`config.mk`:
```
export PLATFORM = asap7
export DESIGN_NAME = symbol_serializer_fifo
export DESIGN_NICKNAME = d
export VERILOG_FILES = /design/src/rtl/symbol_serializer_fifo_pkg.sv /design/src/rtl/symbol_serializer_fifo_mem.sv /design/src/rtl/symbol_serializer_fifo.sv
export SDC_FILE = /design/constraint.sdc
export NUM_CORES = 1
export LEC_CHECK = 0
export BUFFER_PORTS_ARGS = -buffer_cell BUFx3_ASAP7_75t_R
export CELL_PAD_IN_SITES_DETAIL_PLACEMENT = 2
export CELL_PAD_IN_SITES_GLOBAL_PLACEMENT = 2
export CORE_ASPECT_RATIO = 1.25
export CORE_MARGIN = 0.75
export CORE_UTILIZATION = 37
export CORNER = BC
export CTS_CLUSTER_SIZE = 30
export DETAILED_ROUTE_END_ITERATION = 7
export PLACE_DENSITY = 0.88
export SLEW_MARGIN = 20
export SYNTH_ARGS = -nofsm -noshare
export SYNTH_HDL_FRONTEND = slang
export SYNTH_SLANG_ARGS = --single-unit
```
`constraint.sdc`:
```
# times in ps, capacitances in fF
create_clock -name inClock -period 213 [get_ports inClock]
set_input_delay 42.6 -clock inClock [delete_from_list [all_inputs] [get_ports inClock]]
set_output_delay 42.6 -clock inClock [all_outputs]
set_load 0.5 [all_outputs]
```
`src/rtl/symbol_serializer_fifo_pkg.sv`:
```
`default_nettype none
//============================================================================
// Package     : symbol_serializer_fifo_pkg
// Description : Shared default geometry for the symbol serializer FIFO.
// Revision    : 1.0 - initial release
//============================================================================
package symbol_serializer_fifo_pkg;

    localparam int DEF_DATA_WIDTH = 4;
    localparam int DEF_ADDR_WIDTH = 2;
    localparam int DEF_DEPTH      = 1 << DEF_ADDR_WIDTH;
    localparam int DEF_BIT_IDX_W  = $clog2(DEF_DATA_WIDTH);

endpackage : symbol_serializer_fifo_pkg
`default_nettype wire

```
`src/rtl/symbol_serializer_fifo_mem.sv`:
```
`default_nettype none
//============================================================================
// Module      : symbol_fifo_mem
// Description : DEPTH x DATA_WIDTH register array, synchronous write and
//               asynchronous read of the head entry.
// Revision    : 1.0 - initial release
//============================================================================
module symbol_fifo_mem
    import symbol_serializer_fifo_pkg::*;
#(
    parameter int DATA_WIDTH = DEF_DATA_WIDTH,
    parameter int ADDR_WIDTH = DEF_ADDR_WIDTH
) (
    input  logic                  clk,
    input  logic                  i_writeEnable,
    input  logic [ADDR_WIDTH-1:0] i_writeAddr,
    input  logic [DATA_WIDTH-1:0] i_writeData,
    input  logic [ADDR_WIDTH-1:0] i_readAddr,
    output logic [DATA_WIDTH-1:0] o_readData
);

    localparam int DEPTH = 1 << ADDR_WIDTH;

    // Contents are intentionally left uninitialised on reset.
    logic [DATA_WIDTH-1:0] r_mem [DEPTH];

    always_ff @(posedge clk) begin
        if (i_writeEnable) begin
            r_mem[i_writeAddr] <= i_writeData;
        end
    end

    assign o_readData = r_mem[i_readAddr];

endmodule : symbol_fifo_mem
`default_nettype wire

```
`src/rtl/symbol_serializer_fifo.sv`:
```
`default_nettype none
//============================================================================
// Module      : symbol_serializer_fifo
// Description : Symbol-wide write, bit-serial read FIFO for the transmit path.
//               Define SYMBOL_LSB_FIRST_EN to shift symbols out LSB first.
// Revision    : 1.0 - initial release
//============================================================================
module symbol_serializer_fifo
    import symbol_serializer_fifo_pkg::*;
#(
    parameter int DATA_WIDTH = DEF_DATA_WIDTH,
    parameter int ADDR_WIDTH = DEF_ADDR_WIDTH
) (
    input  logic                          inClock,
    input  logic                          inReset,
    input  logic                          inWriteEnable,
    input  logic [DATA_WIDTH-1:0]         inData,
    input  logic                          inReadEnable,
    output logic                          outData,
    output logic                          outValid,
    output logic                          outDone,
    output logic [ADDR_WIDTH:0]           outWriteCount,
    output logic [$clog2(DATA_WIDTH)-1:0] outReadCount,
    output logic                          outFull,
    output logic                          outEmpty,
    output logic                          outAlmostFull,
    output logic                          outAlmostEmpty,
    output logic                          outWriteError,
    output logic                          outReadError
);

    localparam int DEPTH     = 1 << ADDR_WIDTH;
    localparam int BIT_IDX_W = $clog2(DATA_WIDTH);

    localparam logic [ADDR_WIDTH:0]   c_FULL_CNT   = (ADDR_WIDTH+1)'(DEPTH);
    localparam logic [ADDR_WIDTH:0]   c_AFULL_CNT  = (ADDR_WIDTH+1)'(DEPTH - 1);
    localparam logic [ADDR_WIDTH:0]   c_CNT_ONE    = (ADDR_WIDTH+1)'(1);
    localparam logic [ADDR_WIDTH-1:0] c_PTR_ONE    = ADDR_WIDTH'(1);
    localparam logic [BIT_IDX_W-1:0]  c_BIT_ONE    = BIT_IDX_W'(1);
    localparam logic [BIT_IDX_W-1:0]  c_LAST_BIT   = BIT_IDX_W'(DATA_WIDTH - 1);

    logic [ADDR_WIDTH-1:0] r_writePtr;
    logic [ADDR_WIDTH-1:0] r_readPtr;
    logic [ADDR_WIDTH:0]   r_count;
    logic [BIT_IDX_W-1:0]  r_bitIdx;
    logic                  r_data;
    logic                  r_valid;
    logic                  r_done;
    logic                  r_writeError;
    logic                  r_readError;

    logic                  w_empty;
    logic                  w_full;
    logic                  w_doWrite;
    logic                  w_doRead;
    logic                  w_symbolDone;
    logic [DATA_WIDTH-1:0] w_headSymbol;
    logic [BIT_IDX_W-1:0]  w_bitSel;
    logic                  w_headBit;

    assign w_empty      = (r_count == '0);
    assign w_full       = (r_count == c_FULL_CNT);
    assign w_doWrite    = inWriteEnable && !w_full;
    assign w_doRead     = inReadEnable && !w_empty;
    assign w_symbolDone = w_doRead && (r_bitIdx == c_LAST_BIT);

    symbol_fifo_mem #(
        .DATA_WIDTH (DATA_WIDTH),
        .ADDR_WIDTH (ADDR_WIDTH)
    ) u_mem (
        .clk           (inClock),
        .i_writeEnable (w_doWrite),
        .i_writeAddr   (r_writePtr),
        .i_writeData   (inData),
        .i_readAddr    (r_readPtr),
        .o_readData    (w_headSymbol)
    );

`ifdef SYMBOL_LSB_FIRST_EN
    assign w_bitSel = r_bitIdx;
`else
    assign w_bitSel = c_LAST_BIT - r_bitIdx;
`endif

    assign w_headBit = w_headSymbol[w_bitSel];

    always_ff @(posedge inClock) begin
        if (inReset) begin
            r_writePtr   <= '0;
            r_readPtr    <= '0;
            r_count      <= '0;
            r_bitIdx     <= '0;
            r_data       <= 1'b0;
            r_valid      <= 1'b0;
            r_done       <= 1'b0;
            r_writeError <= 1'b0;
            r_readError  <= 1'b0;
        end else begin
            r_valid      <= w_doRead;
            r_done       <= w_symbolDone;
            r_writeError <= inWriteEnable && w_full;
            r_readError  <= inReadEnable && w_empty;

            if (w_doWrite) begin
                r_writePtr <= r_writePtr + c_PTR_ONE;
            end

            if (w_doRead) begin
                r_data <= w_headBit;
                if (w_symbolDone) begin
                    r_bitIdx  <= '0;
                    r_readPtr <= r_readPtr + c_PTR_ONE;
                end else begin
                    r_bitIdx  <= r_bitIdx + c_BIT_ONE;
                end
            end

            // A write and a symbol-completing read in one cycle cancel out.
            case ({w_doWrite, w_symbolDone})
                2'b10:   r_count <= r_count + c_CNT_ONE;
                2'b01:   r_count <= r_count - c_CNT_ONE;
                default: r_count <= r_count;
            endcase
        end
    end

    assign outData        = r_data;
    assign outValid       = r_valid;
    assign outDone        = r_done;
    assign outWriteCount  = r_count;
    assign outReadCount   = r_bitIdx;
    assign outFull        = w_full;
    assign outEmpty       = w_empty;
    assign outAlmostFull  = (r_count >= c_AFULL_CNT);
    assign outAlmostEmpty = (r_count <= c_CNT_ONE);
    assign outWriteError  = r_writeError;
    assign outReadError   = r_readError;

endmodule : symbol_serializer_fifo
`default_nettype wire

```
==> parameters.txt, run 1 <==
Parameter                              Value

Outcome
  Outcome    finished, final reports clean

Setup path
  Start-to-end type of the worst setup path    reg -> out
  Startpoint class of the critical path    register
  Maximum fanout along the worst path    4
  Required time of the worst setup path    170 ps
  Kind of end point of the critical path    output port
  Signal arrival time at the worst endpoint    157 ps
  FF-to-FF path depth    6

Clocking
  CTS tree    built
  Clock tree sinks    32
  Clock-pin slew on the worst setup and hold paths    23 ps
  Hold-fix buffers at CTS    0
  CTS H-Tree Depth    2
  Number of post-CTS setup repair buffers    0
  Clock latency reported for the late side of the worst-skew pair    37 ps
  Quantity of gates resized following cts    0
  Number of buffers created by CTS    5
  Clock Tree Root    BUFx2
  Max clock buf depth    2

Yosys
  Post-Syn Nets    176
  Synthesized area per cell    0.130 um^2
  Post-synthesis sequential area ratio    42.7%
  Syn. warnings    1
  FFs w/ async S/R, synth    0%
  Area of the mapped netlist    21.8 um^2
  Top area cells in the synthesized netlist    DFFHQNx1 43%, AO21x1 7.2%, NOR2x1 6.0%
  Synth Instances    168
  Main flop type after synthesis    DFFHQNx1
  Largest area contributor in the netlist    DFFHQNx1
  Yosys reg bits    32
  Yosys top cell area share    42.7%
  Distinct cell type count of the synthesized netlist    28

Layout
  Antenna cell count    0
  Commonest non-fill, non-tap cells in the layout    32 x DFFHQNx1, 26 x BUFx3, 23 x INVx1
  Total Nets Final    199
  Signed area change from the synthesized netlist to the final layout    17.2%
  Leading cell type in the layout, fill and taps excluded    DFFHQNx1
  Fraction of layout instances using a drive strength above 1    33.3%

Run
  Max Cap Violations    0

STA
  Fin. Hold Viols    0
  Max Clock Freq    5.01 GHz
  Final Critical Period    200 ps
  Skew final    2.95 ps
  Worst setup margin    13.4 ps
  RSZ-0062 raised after global routing    no
  Final number of setup-violating endpoints    0
  Setup total negative slack    0 ps
  Ratio of final minimum period to clock period    93.7%
  Worst-Margin Slew    83.2 ps
  Max-slew headroom at the worst pin    74.0%
  Fin. max-slew vios    0

Drt
  M4 routed WL    23 um
  Remaining antenna violation count after routing    0
  WL/cell    1.59 um
  Vias after detailed routing    1415
  Iter 0 DRT Violations    20
  Count of TritonRoute iterations in the first routing pass    2
  Wire length on M2    149 um
  Aggregate routed wire length    403 um
  Post-detailed-route DRC marker count    0
  Ratio of routed vias to standard cells    5.57
  Routed length on M3    214 um

Global route
  M4 demand-to-capacity share in global routing    2.56%
  Global route overflow    0
  Largest net degree at the start of global routing    15
  Gr usage total    6.43%
  Number of global-route vias before repair    1427
  M2 Usage GRT    11.7%
  M3 global-route usage    13.9%
  Layer with the highest usage after global routing    M3
  Global-route wire length before repair    653 um

Power
  PD cells    26300 nW/um^2
  Maximum resistive drop on vdd    3.39 mV
  Combinational fraction of design power    27.0%
  Sw power    0.000190 W
  Register share of total power    50.6%
  Sw frac    28.2%
  Static leakage power    15.8 nW
  Power share of the clock group    22.4%
  Design internal power    0.000484 W

Place
  Worst slack, placed    16.1 ps
  IO buf count    21
  Placed wire-length estimate after detailed placement    320 um
  RD Place Congestion    0.530

Die
  Y dimension of the die    10.1 um
  Placement row count    31
  Core region area    57.4 um^2
  Die ar.    84.5 um^2
  Die extent in x    8.37 um
  Initial core utilization    38.0%
  I/O pin cnt    22

Hold path
  Cell count of the worst hold path    2
  Min-delay worst type    in -> reg
-- cell usage after synthesis, types with 2 or more instances --
library cell and instances:
DFFHQNx1 32, INVx1 23, AO21x1 18, NOR2x1 15, AND2x2 12, AND3x1 10, NAND2x1 9, OR3x1 7
OA21x2 5, BUFx3 4, BUFx6f 4, OA211x2 4, XNOR2x2 4, AND4x1 3, OAI21x1 3, AND5x1 2
BUFx2 2
-- stage by stage --
step	hold WS, ps	area (um^2)	power (W)	utilization, %	std cells
floorplan	38.9	21.8	0.000503	-	168
global placement	45.1	24.8	0.000528	43.3	246
detailed placement	45.1	24.8	0.000532	43.3	246
CTS	10.3	25.6	0.000678	44.6	254
global route	8.89	25.6	0.000695	44.6	254
finish	11.2	25.6	0.000674	44.6	254
-- registers in the layout, indices dropped and copies added (netlist names), 2 cells and up, named ones only --
signal and cells:
outWriteCount 3, outReadCount 2, u_mem.r_mem 16, r_readPtr 2, r_writePtr 2
-- worst paths after layout --
| path | start | to | slack [ps] |
|---|---|---|---|
| min reg2reg | u_mem.r_mem[3][0] | u_mem.r_mem[3][0] | 46 |
| max | outWriteCount[1] | outAlmostFull | 13 |
| min | inReset | outReadCount[0] | 11 |
| max reg2reg | outWriteCount[1] | outWriteCount[1] | 20 |
-- worst max-delay path: stages, from the launching register on --
cell and delay (ps):
DFFHQNx1 56, BUFx3 22, INVx1 11, AO21x1 17, BUFx3 12
-- power by group through the flow --
stage	Clock, W	Sequential, W	Combinational, W
after floorplan	0	0.000345	0.000157
after global placement	0	0.000349	0.000179
after detailed placement	0	0.000350	0.000182
after CTS	0.000153	0.000341	0.000183
after global routing	0.000160	0.000344	0.000191
final	0.000151	0.000341	0.000182
-- area by class of cell --
cell class                 instances  area [um^2]
multi-input combinational        102         10.3
fill                             383         31.8
clock buffer                       7        0.671
sequential                        32         9.33
inverter                          24         1.09
timing repair buffer              26         2.27
clock inverter                     1       0.0729
tap                               62         1.81
-- routing by layer --
metal / up-vias / part of all wire (%)
M1: 587 / -
M2: 775 / 37
M3: 41 / 53
M4: 12 / 5.7
M5: 0 / 4.0
M6: 0 / 0
M7: - / 0
-- logic make-up (layout without fill, tap and decap cells) --
| family | Yosys count | in the layout | share of synthesized area, % |
|---|---|---|---|
| and+or+nand+nor | 62 | 62 | 26.9 |
| AOI/OAI and AO/OA | 34 | 34 | 16.0 |
| buffers and inverters | 34 | 58 | 9.95 |
| DFF | 32 | 32 | 42.7 |
| xor gates and xnor gates | 6 | 6 | 4.47 |
Note: power is estimated with default switching activity, not from simulation.
==> run 2: changes to the inputs <==
--- a/config.mk
+++ b/config.mk
@@ -9,13 +9,15 @@
 export CELL_PAD_IN_SITES_DETAIL_PLACEMENT = 2
 export CELL_PAD_IN_SITES_GLOBAL_PLACEMENT = 2
 export CORE_ASPECT_RATIO = 1.25
-export CORE_MARGIN = 0.75
+export CORE_MARGIN = 1
 export CORE_UTILIZATION = 37
 export CORNER = BC
 export CTS_CLUSTER_SIZE = 30
 export DETAILED_ROUTE_END_ITERATION = 7
-export PLACE_DENSITY = 0.88
+export PLACE_DENSITY = 0.89
 export SLEW_MARGIN = 20
 export SYNTH_ARGS = -nofsm -noshare
 export SYNTH_HDL_FRONTEND = slang
+export SYNTH_HIERARCHICAL = 1
+export SYNTH_MINIMUM_KEEP_SIZE = 0
 export SYNTH_SLANG_ARGS = --single-unit
==> parameters.txt, run 2 <==
Parameter                              Value

STA
  Final number of setup-violating endpoints    0 (unchanged)
  Fin. max-slew vios    0 (unchanged)
  Max-slew headroom at the worst pin    73.8% (-0.15 points)
  RSZ-0062 raised after global routing    no
  Worst-Margin Slew    83.7 ps (+0.487 ps)
  Ratio of final minimum period to clock period    94.9% (+1.2 points)
  Final Critical Period    202 ps (+2.59 ps)
  Max Clock Freq    4.95 GHz (-1.3%)
  Setup total negative slack    0 ps (unchanged)
  Fin. Hold Viols    0 (unchanged)
  Skew final    2.66 ps (-0.291 ps)

Clocking
  CTS tree    built
  CTS H-Tree Depth    2 (unchanged)
  Clock latency reported for the late side of the worst-skew pair    37 ps (about the same)
  Max clock buf depth    2 (unchanged)
  Number of buffers created by CTS    5 (unchanged)
  Clock Tree Root    BUFx2
  Number of post-CTS setup repair buffers    0 (unchanged)
  Quantity of gates resized following cts    0 (unchanged)
  Hold-fix buffers at CTS    0 (unchanged)
  Clock tree sinks    30 (-6.3%)
  Clock-pin slew on the worst setup and hold paths    21 ps (-2 ps)

Global route
  Largest net degree at the start of global routing    17 (+2)
  Global-route wire length before repair    734 um (+12%)
  Global route overflow    0 (unchanged)
  Gr usage total    6.04% (-0.39 points)
  Number of global-route vias before repair    1596 (+12%)

Yosys
  Syn. warnings    33 (+32)
  Most frequent cell after synthesis    INVx1
  FFs w/ async S/R, synth    0% (unchanged)
  Distinct cell type count of the synthesized netlist    31 (+11%)
  Post-Syn Nets    196 (+11%)
  Post-synthesis sequential area ratio    37.8% (-5.0 points)
  Synth Instances    188 (+12%)
  Yosys top cell area share    37.8% (-5.0 points)
  Most instantiated cells after synthesis    33 x INVx1, 30 x DFFHQNx1, 14 x NAND2x1
  Synthesized area per cell    0.123 um^2 (-5.2%)
  Yosys reg bits    30 (-6.3%)
  Largest area contributor in the netlist    DFFHQNx1
  Area of the mapped netlist    23.2 um^2 (+6.1%)
  Main flop type after synthesis    DFFHQNx1
  Top area cells in the synthesized netlist    DFFHQNx1 38%, INVx1 6.2%, OA21x2 5.7%

Outcome
  Outcome    finished, final reports clean

Drt
  Ratio of routed vias to standard cells    5.73 (+2.9%)
  Aggregate routed wire length    449 um (+11%)
  Iter 0 DRT Violations    19 (-5.0%)
  Remaining antenna violation count after routing    0 (unchanged)
  WL/cell    1.66 um (+4.8%)
  Routed length on M3    255 um (+19%)
  M4 routed WL    26 um (+13%)
  Wire length on M2    152 um (+2.0%)
  Post-detailed-route DRC marker count    0 (unchanged)
  Count of TritonRoute iterations in the first routing pass    3 (+1)
  Vias after detailed routing    1548 (+9.4%)

Hold path
  Worst Min Path Start    inReset
  Min-delay worst type    in -> reg
  Cell count of the worst hold path    2 (unchanged)
  Hold path endpoint    outData

Place
  IO buf count    21 (unchanged)
  Placed wire-length estimate after detailed placement    367 um (+15%)
  RD Place Congestion    0.525 (-1.0%)

Layout
  Leading cell type in the layout, fill and taps excluded    INVx1
  Register with the most flip-flops    u_mem/r_mem
  Utilization of the core after routing    43.3% (-1.3 points)
  Total Nets Final    213 (+7.0%)
  Max FFs per register    16 (unchanged)
  Signed area change from the synthesized netlist to the final layout    13.4%
  Commonest non-fill, non-tap cells in the layout    33 x INVx1, 30 x DFFHQNx1, 23 x BUFx3
  Fraction of layout instances using a drive strength above 1    35.4% (+2.1 points)
  Antenna cell count    0 (unchanged)

Die
  Y dimension of the die    10.8 um (+7.5%)
  Initial core utilization    38.2% (+0.15 points)
  Placement row count    32 (+3.2%)
  Die ar.    98.4 um^2 (+17%)
  Core region area    60.7 um^2 (+5.7%)
  I/O pin cnt    22 (unchanged)
  Die extent in x    9.08 um (+8.4%)

Setup path
  Start-to-end type of the worst setup path    reg -> reg
  Register-to-register setup slack    11 ps (-9 ps)
  Startpoint class of the critical path    register
  Maximum fanout along the worst path    16 (+12)
  Signal arrival time at the worst endpoint    229 ps (+72 ps)
  FF-to-FF path depth    9 (+3)
  FF-to-FF Start    r_readPtr[1]
  Start point of the critical path    r_readPtr[1]
  R2R Path End    outData
  Kind of end point of the critical path    register
  Required time of the worst setup path    240 ps (+70 ps)

Power
  Static leakage power    16.0 nW (+0.93%)
  Maximum resistive drop on vdd    4.28 mV (+26%)
  PD cells    23800 nW/um^2 (-9.5%)

Run
  Max Cap Violations    0 (unchanged)
[run 2: power by group]
part | leakage (nW) | switching, W | internal, W | total, W
combinational | 10.7 | 0.0000666 | 0.0000849 | 0.000152
sequential | 4.67 | 0.0000339 | 0.000287 | 0.000321
clock | 0.576 | 0.0000731 | 0.0000801 | 0.000153
[run 2: worst max-delay path by stage]
| stage | to | slack (ps) | cells past startpoint |
|---|---|---|---|
| 5_1_grt | outData | 3 | 9 |
| 4_1_cts | outAlmostFull | 10 | 3 |
| 2_1_floorplan | outData | 16 | 10 |
| 6_report | outData | 11 | 9 |
| 3_5_place_dp | outData | 14 | 9 |
| 3_3_place_gp | outData | 17 | 9 |
[run 2: cell type report]
cell class	count	area (um^2)
Multi-Input combinational cell	109	11.2
Fill cell	404	34.4
Tap cell	64	1.87
Timing Repair Buffer	23	2.01
Sequential cell	30	8.75
Inverter	36	1.66
Clock buffer	8	0.787
[run 2: cells by family (layout without fill, tap and decap cells)]
family / Yosys count / after routing / synth area share, %
simple gates: 62 / 62 / 25.9
buf+inv: 49 / 67 / 13.9
xor+xnor: 3 / 3 / 2.14
flops: 30 / 30 / 37.8
compound gates: 44 / 44 / 20.3
[run 2: metal layers]
layer	part of all wire (%)	track usage, %	vias to the layer above
M1	-	-	648
M2	34	10.3	849
M3	57	13.8	34
M4	5.8	2.42	17
M5	3.3	2.48	0
M6	0	0	0
M7	0	0	-
[run 2: critical path, stage by stage, from the launching register on]
cell and delay [ps]:
DFFHQNx1 47, INVx1 8, BUFx3 24, NAND2x1 11, OA211x2 20, AO21x1 13, NAND2x1 6, OA211x2 26
OA211x2 23, AOI211x1 11
[run 2: through the flow]
stage / hold WS, ps / instances / cell area, um^2 / power (W) / worst slack, ps
2_1_floorplan: 37.9 / 188 / 23.2 / 0.000456 / 16.4
6_report: 10.2 / 270 / 26.3 / 0.000626 / 10.8
3_5_place_dp: 41.9 / 262 / 25.5 / 0.000483 / 14.4
5_1_grt: 8.15 / 270 / 26.3 / 0.000648 / 2.74
3_3_place_gp: 41.2 / 262 / 25.5 / 0.000478 / 17.1
4_1_cts: 9.30 / 270 / 26.3 / 0.000631 / 10.3
==> run 3: changes to the inputs <==
==> constraint.sdc (replaced) <==
# times in ps, capacitances in fF
create_clock -name inClock -period 190 [get_ports inClock]
set_input_delay 38 -clock inClock [delete_from_list [all_inputs] [get_ports inClock]]
set_output_delay 38 -clock inClock [all_outputs]
set_load 0.5 [all_outputs]
==> parameters.txt, run 3 (synthesis gave the netlist of run 2 again) <==
Parameter                              Value

Setup path
  Startpoint class of the critical path    register
  FF-to-FF path depth    9 (unchanged)
  Required time of the worst setup path    216 ps (-24 ps)
  Signal arrival time at the worst endpoint    215 ps (-14 ps)
  Kind of end point of the critical path    register
  Register-to-register setup slack    1 ps (-9 ps)
  R2R Path End    outData
  FF-to-FF Start    r_readPtr[1]
  Start point of the critical path    r_readPtr[1]
  Capturing instance or port of the critical path    outData
  Maximum fanout along the worst path    8 (-8)
  Start-to-end type of the worst setup path    reg -> reg

Global route
  Gr usage total    5.97% (-0.075 points)
  Global route overflow    0 (unchanged)
  Largest net degree at the start of global routing    17 (unchanged)
  Global-route wire length before repair    725 um (-1.2%)
  Number of global-route vias before repair    1630 (+2.1%)

Place
  Placed wire-length estimate after detailed placement    360 um (-1.8%)
  Total placed instance area    26.1 um^2 (+2.5%)
  IO buf count    21 (unchanged)
  Cell count after placement    268 (+2.3%)
  RD Place Congestion    0.539 (+2.7%)

Drt
  Remaining antenna violation count after routing    0 (unchanged)
  WL/cell    1.63 um (-1.7%)
  Iter 0 DRT Violations    13 (-6)
  Vias after detailed routing    1564 (+1.0%)
  Post-detailed-route DRC marker count    0 (unchanged)
  Aggregate routed wire length    451 um (+0.45%)
  Count of TritonRoute iterations in the first routing pass    2 (-1)
  Ratio of routed vias to standard cells    5.67 (-1.2%)

STA
  Fin. Hold Viols    0 (unchanged)
  Final Critical Period    189 ps (-13.5 ps)
  RSZ-0062 raised after global routing    yes
  Worst-Margin Slew    64.0 ps (-19.7 ps)
  Fin. max-slew vios    0 (unchanged)
  Final number of setup-violating endpoints    0 (unchanged)
  Skew final    2.82 ps (+0.160 ps)
  Max Clock Freq    5.30 GHz (+7.2%)
  Ratio of final minimum period to clock period    99.3% (+4.4 points)
  Max-slew headroom at the worst pin    80.0% (+6.2 points)

Power
  Maximum resistive drop on vdd    3.26 mV (-24%)
  Sw power    0.000191 W (+10%)
  Register share of total power    54.3% (+3.0 points)
  Power share of the clock group    19.1% (-5.4 points)
  Sw frac    29.0% (+1.3 points)
  Static leakage power    16.9 nW (+5.6%)
  PD cells    24600 nW/um^2 (+3.4%)
  Design internal power    0.000469 W (+3.7%)
  Combinational fraction of design power    26.6% (+2.4 points)

Layout
  Max FFs per register    16 (unchanged)
  Fraction of layout instances using a drive strength above 1    38.7% (+3.2 points)
  Register with the most flip-flops    u_mem/r_mem
  Commonest non-fill, non-tap cells in the layout    32 x INVx1, 29 x BUFx3, 29 x DFFHQNx1
  Final standard cell area without fillers    26.8 um^2 (+2.0%)
  Signed area change from the synthesized netlist to the final layout    15.7%
  Leading cell type in the layout, fill and taps excluded    INVx1
  Antenna cell count    0 (unchanged)
  Total Nets Final    221 (+3.8%)
  Final Non-Filler Cells    276 (+2.2%)

Clocking
  Clock latency reported for the late side of the worst-skew pair    37 ps (about the same)
  Clock Tree Root    BUFx2
  Clock-pin slew on the worst setup and hold paths    21 ps (about the same)
  Max clock buf depth    2 (unchanged)
  CTS tree    built
  Hold-fix buffers at CTS    0 (unchanged)
  CTS H-Tree Depth    2 (unchanged)
  Clock tree sinks    30 (unchanged)
  Number of buffers created by CTS    5 (unchanged)

Die
  Initial core utilization    38.2% (unchanged)
  Y dimension of the die    10.8 um (unchanged)
  Die extent in x    9.08 um (unchanged)
  Core region area    60.7 um^2 (unchanged)
  I/O pin cnt    22 (unchanged)
  Die ar.    98.4 um^2 (unchanged)
  Placement row count    32 (unchanged)

Run
  Max Cap Violations    0 (unchanged)

Hold path
  Min-delay worst type    in -> reg
  Worst Min Path Start    inReset

Outcome
  Outcome    finished, final reports clean
run 3: cell types whose count changed in the layout (fill, tap and decap cells not counted), sizes merged:
cell  delta
BUF      +6
run 3: cell type report:
type / count / area, um^2
Clock buffer: 6 / 0.481
Fill cell: 423 / 33.9
Inverter: 36 / 1.68
Multi-Input combinational cell: 109 / 11.3
Sequential cell: 30 / 8.76
Tap cell: 64 / 1.87
Timing Repair Buffer: 31 / 2.76
run 3: power groups by stage:
stage	logic, W	clock network (W)	registers [W]
floorplan	0.000152	0	0.000361
global placement	0.000171	0	0.000369
detailed placement	0.000175	0	0.000369
CTS	0.000177	0.000127	0.000359
global route	0.000185	0.000134	0.000362
finish	0.000176	0.000126	0.000358
run 3: per-stage QoR:
step	power [W]	setup slack [ps]	utilization, %	hold WS (ps)	setup TNS (ps)
5_1_grt	0.000680	-4.24	44.2	4.87	-4.24
3_5_place_dp	0.000544	2.72	43.1	40.4	0
4_1_cts	0.000663	1.17	44.0	6.50	0
2_1_floorplan	0.000512	-4.77	-	33.8	-4.77
3_3_place_gp	0.000541	6.46	43.1	40.9	0
6_report	0.000660	1.36	44.2	6.11	0
run 3: worst min-delay path by stage:
stage / to / slack (ps) / cells after the start
finish: outData / 6 / 2
global route: outData / 5 / 2
floorplan: outData / 34 / 1
CTS: outData / 6 / 2
global placement: outData / 41 / 1
detailed placement: outData / 40 / 1
run 3: what timing repair did:
| action | in CTS | in global routing |
|---|---|---|
| pin swaps | 0 | 1 |
| cloned | 0 | 1 |
| setup buffers | 1 | 0 |
| resized for setup | 1 | 1 |
| endpoints found under the setup margin | 1 | 1 |
run 3: critical path, stage by stage, from the launching register on:
cell      delay (ps)
DFFHQNx1          45
INVx2             10
BUFx6f            17
NAND2x1            8
OA211x2           20
AO21x1            13
NAND2x1            6
OA211x2           24
OA211x2           23
AOI211x1          11
run 3: layer usage:
layer  vias to the layer above  routed length, um  global-route usage (%)
M3                          45                253                    13.7
M4                          17                 27                    2.25
M2                         839                153                    10.2
M6                           0                  0                       0
M7                           -                  0                       0
M5                           0                 16                    2.61
M1                         663                  -                       -
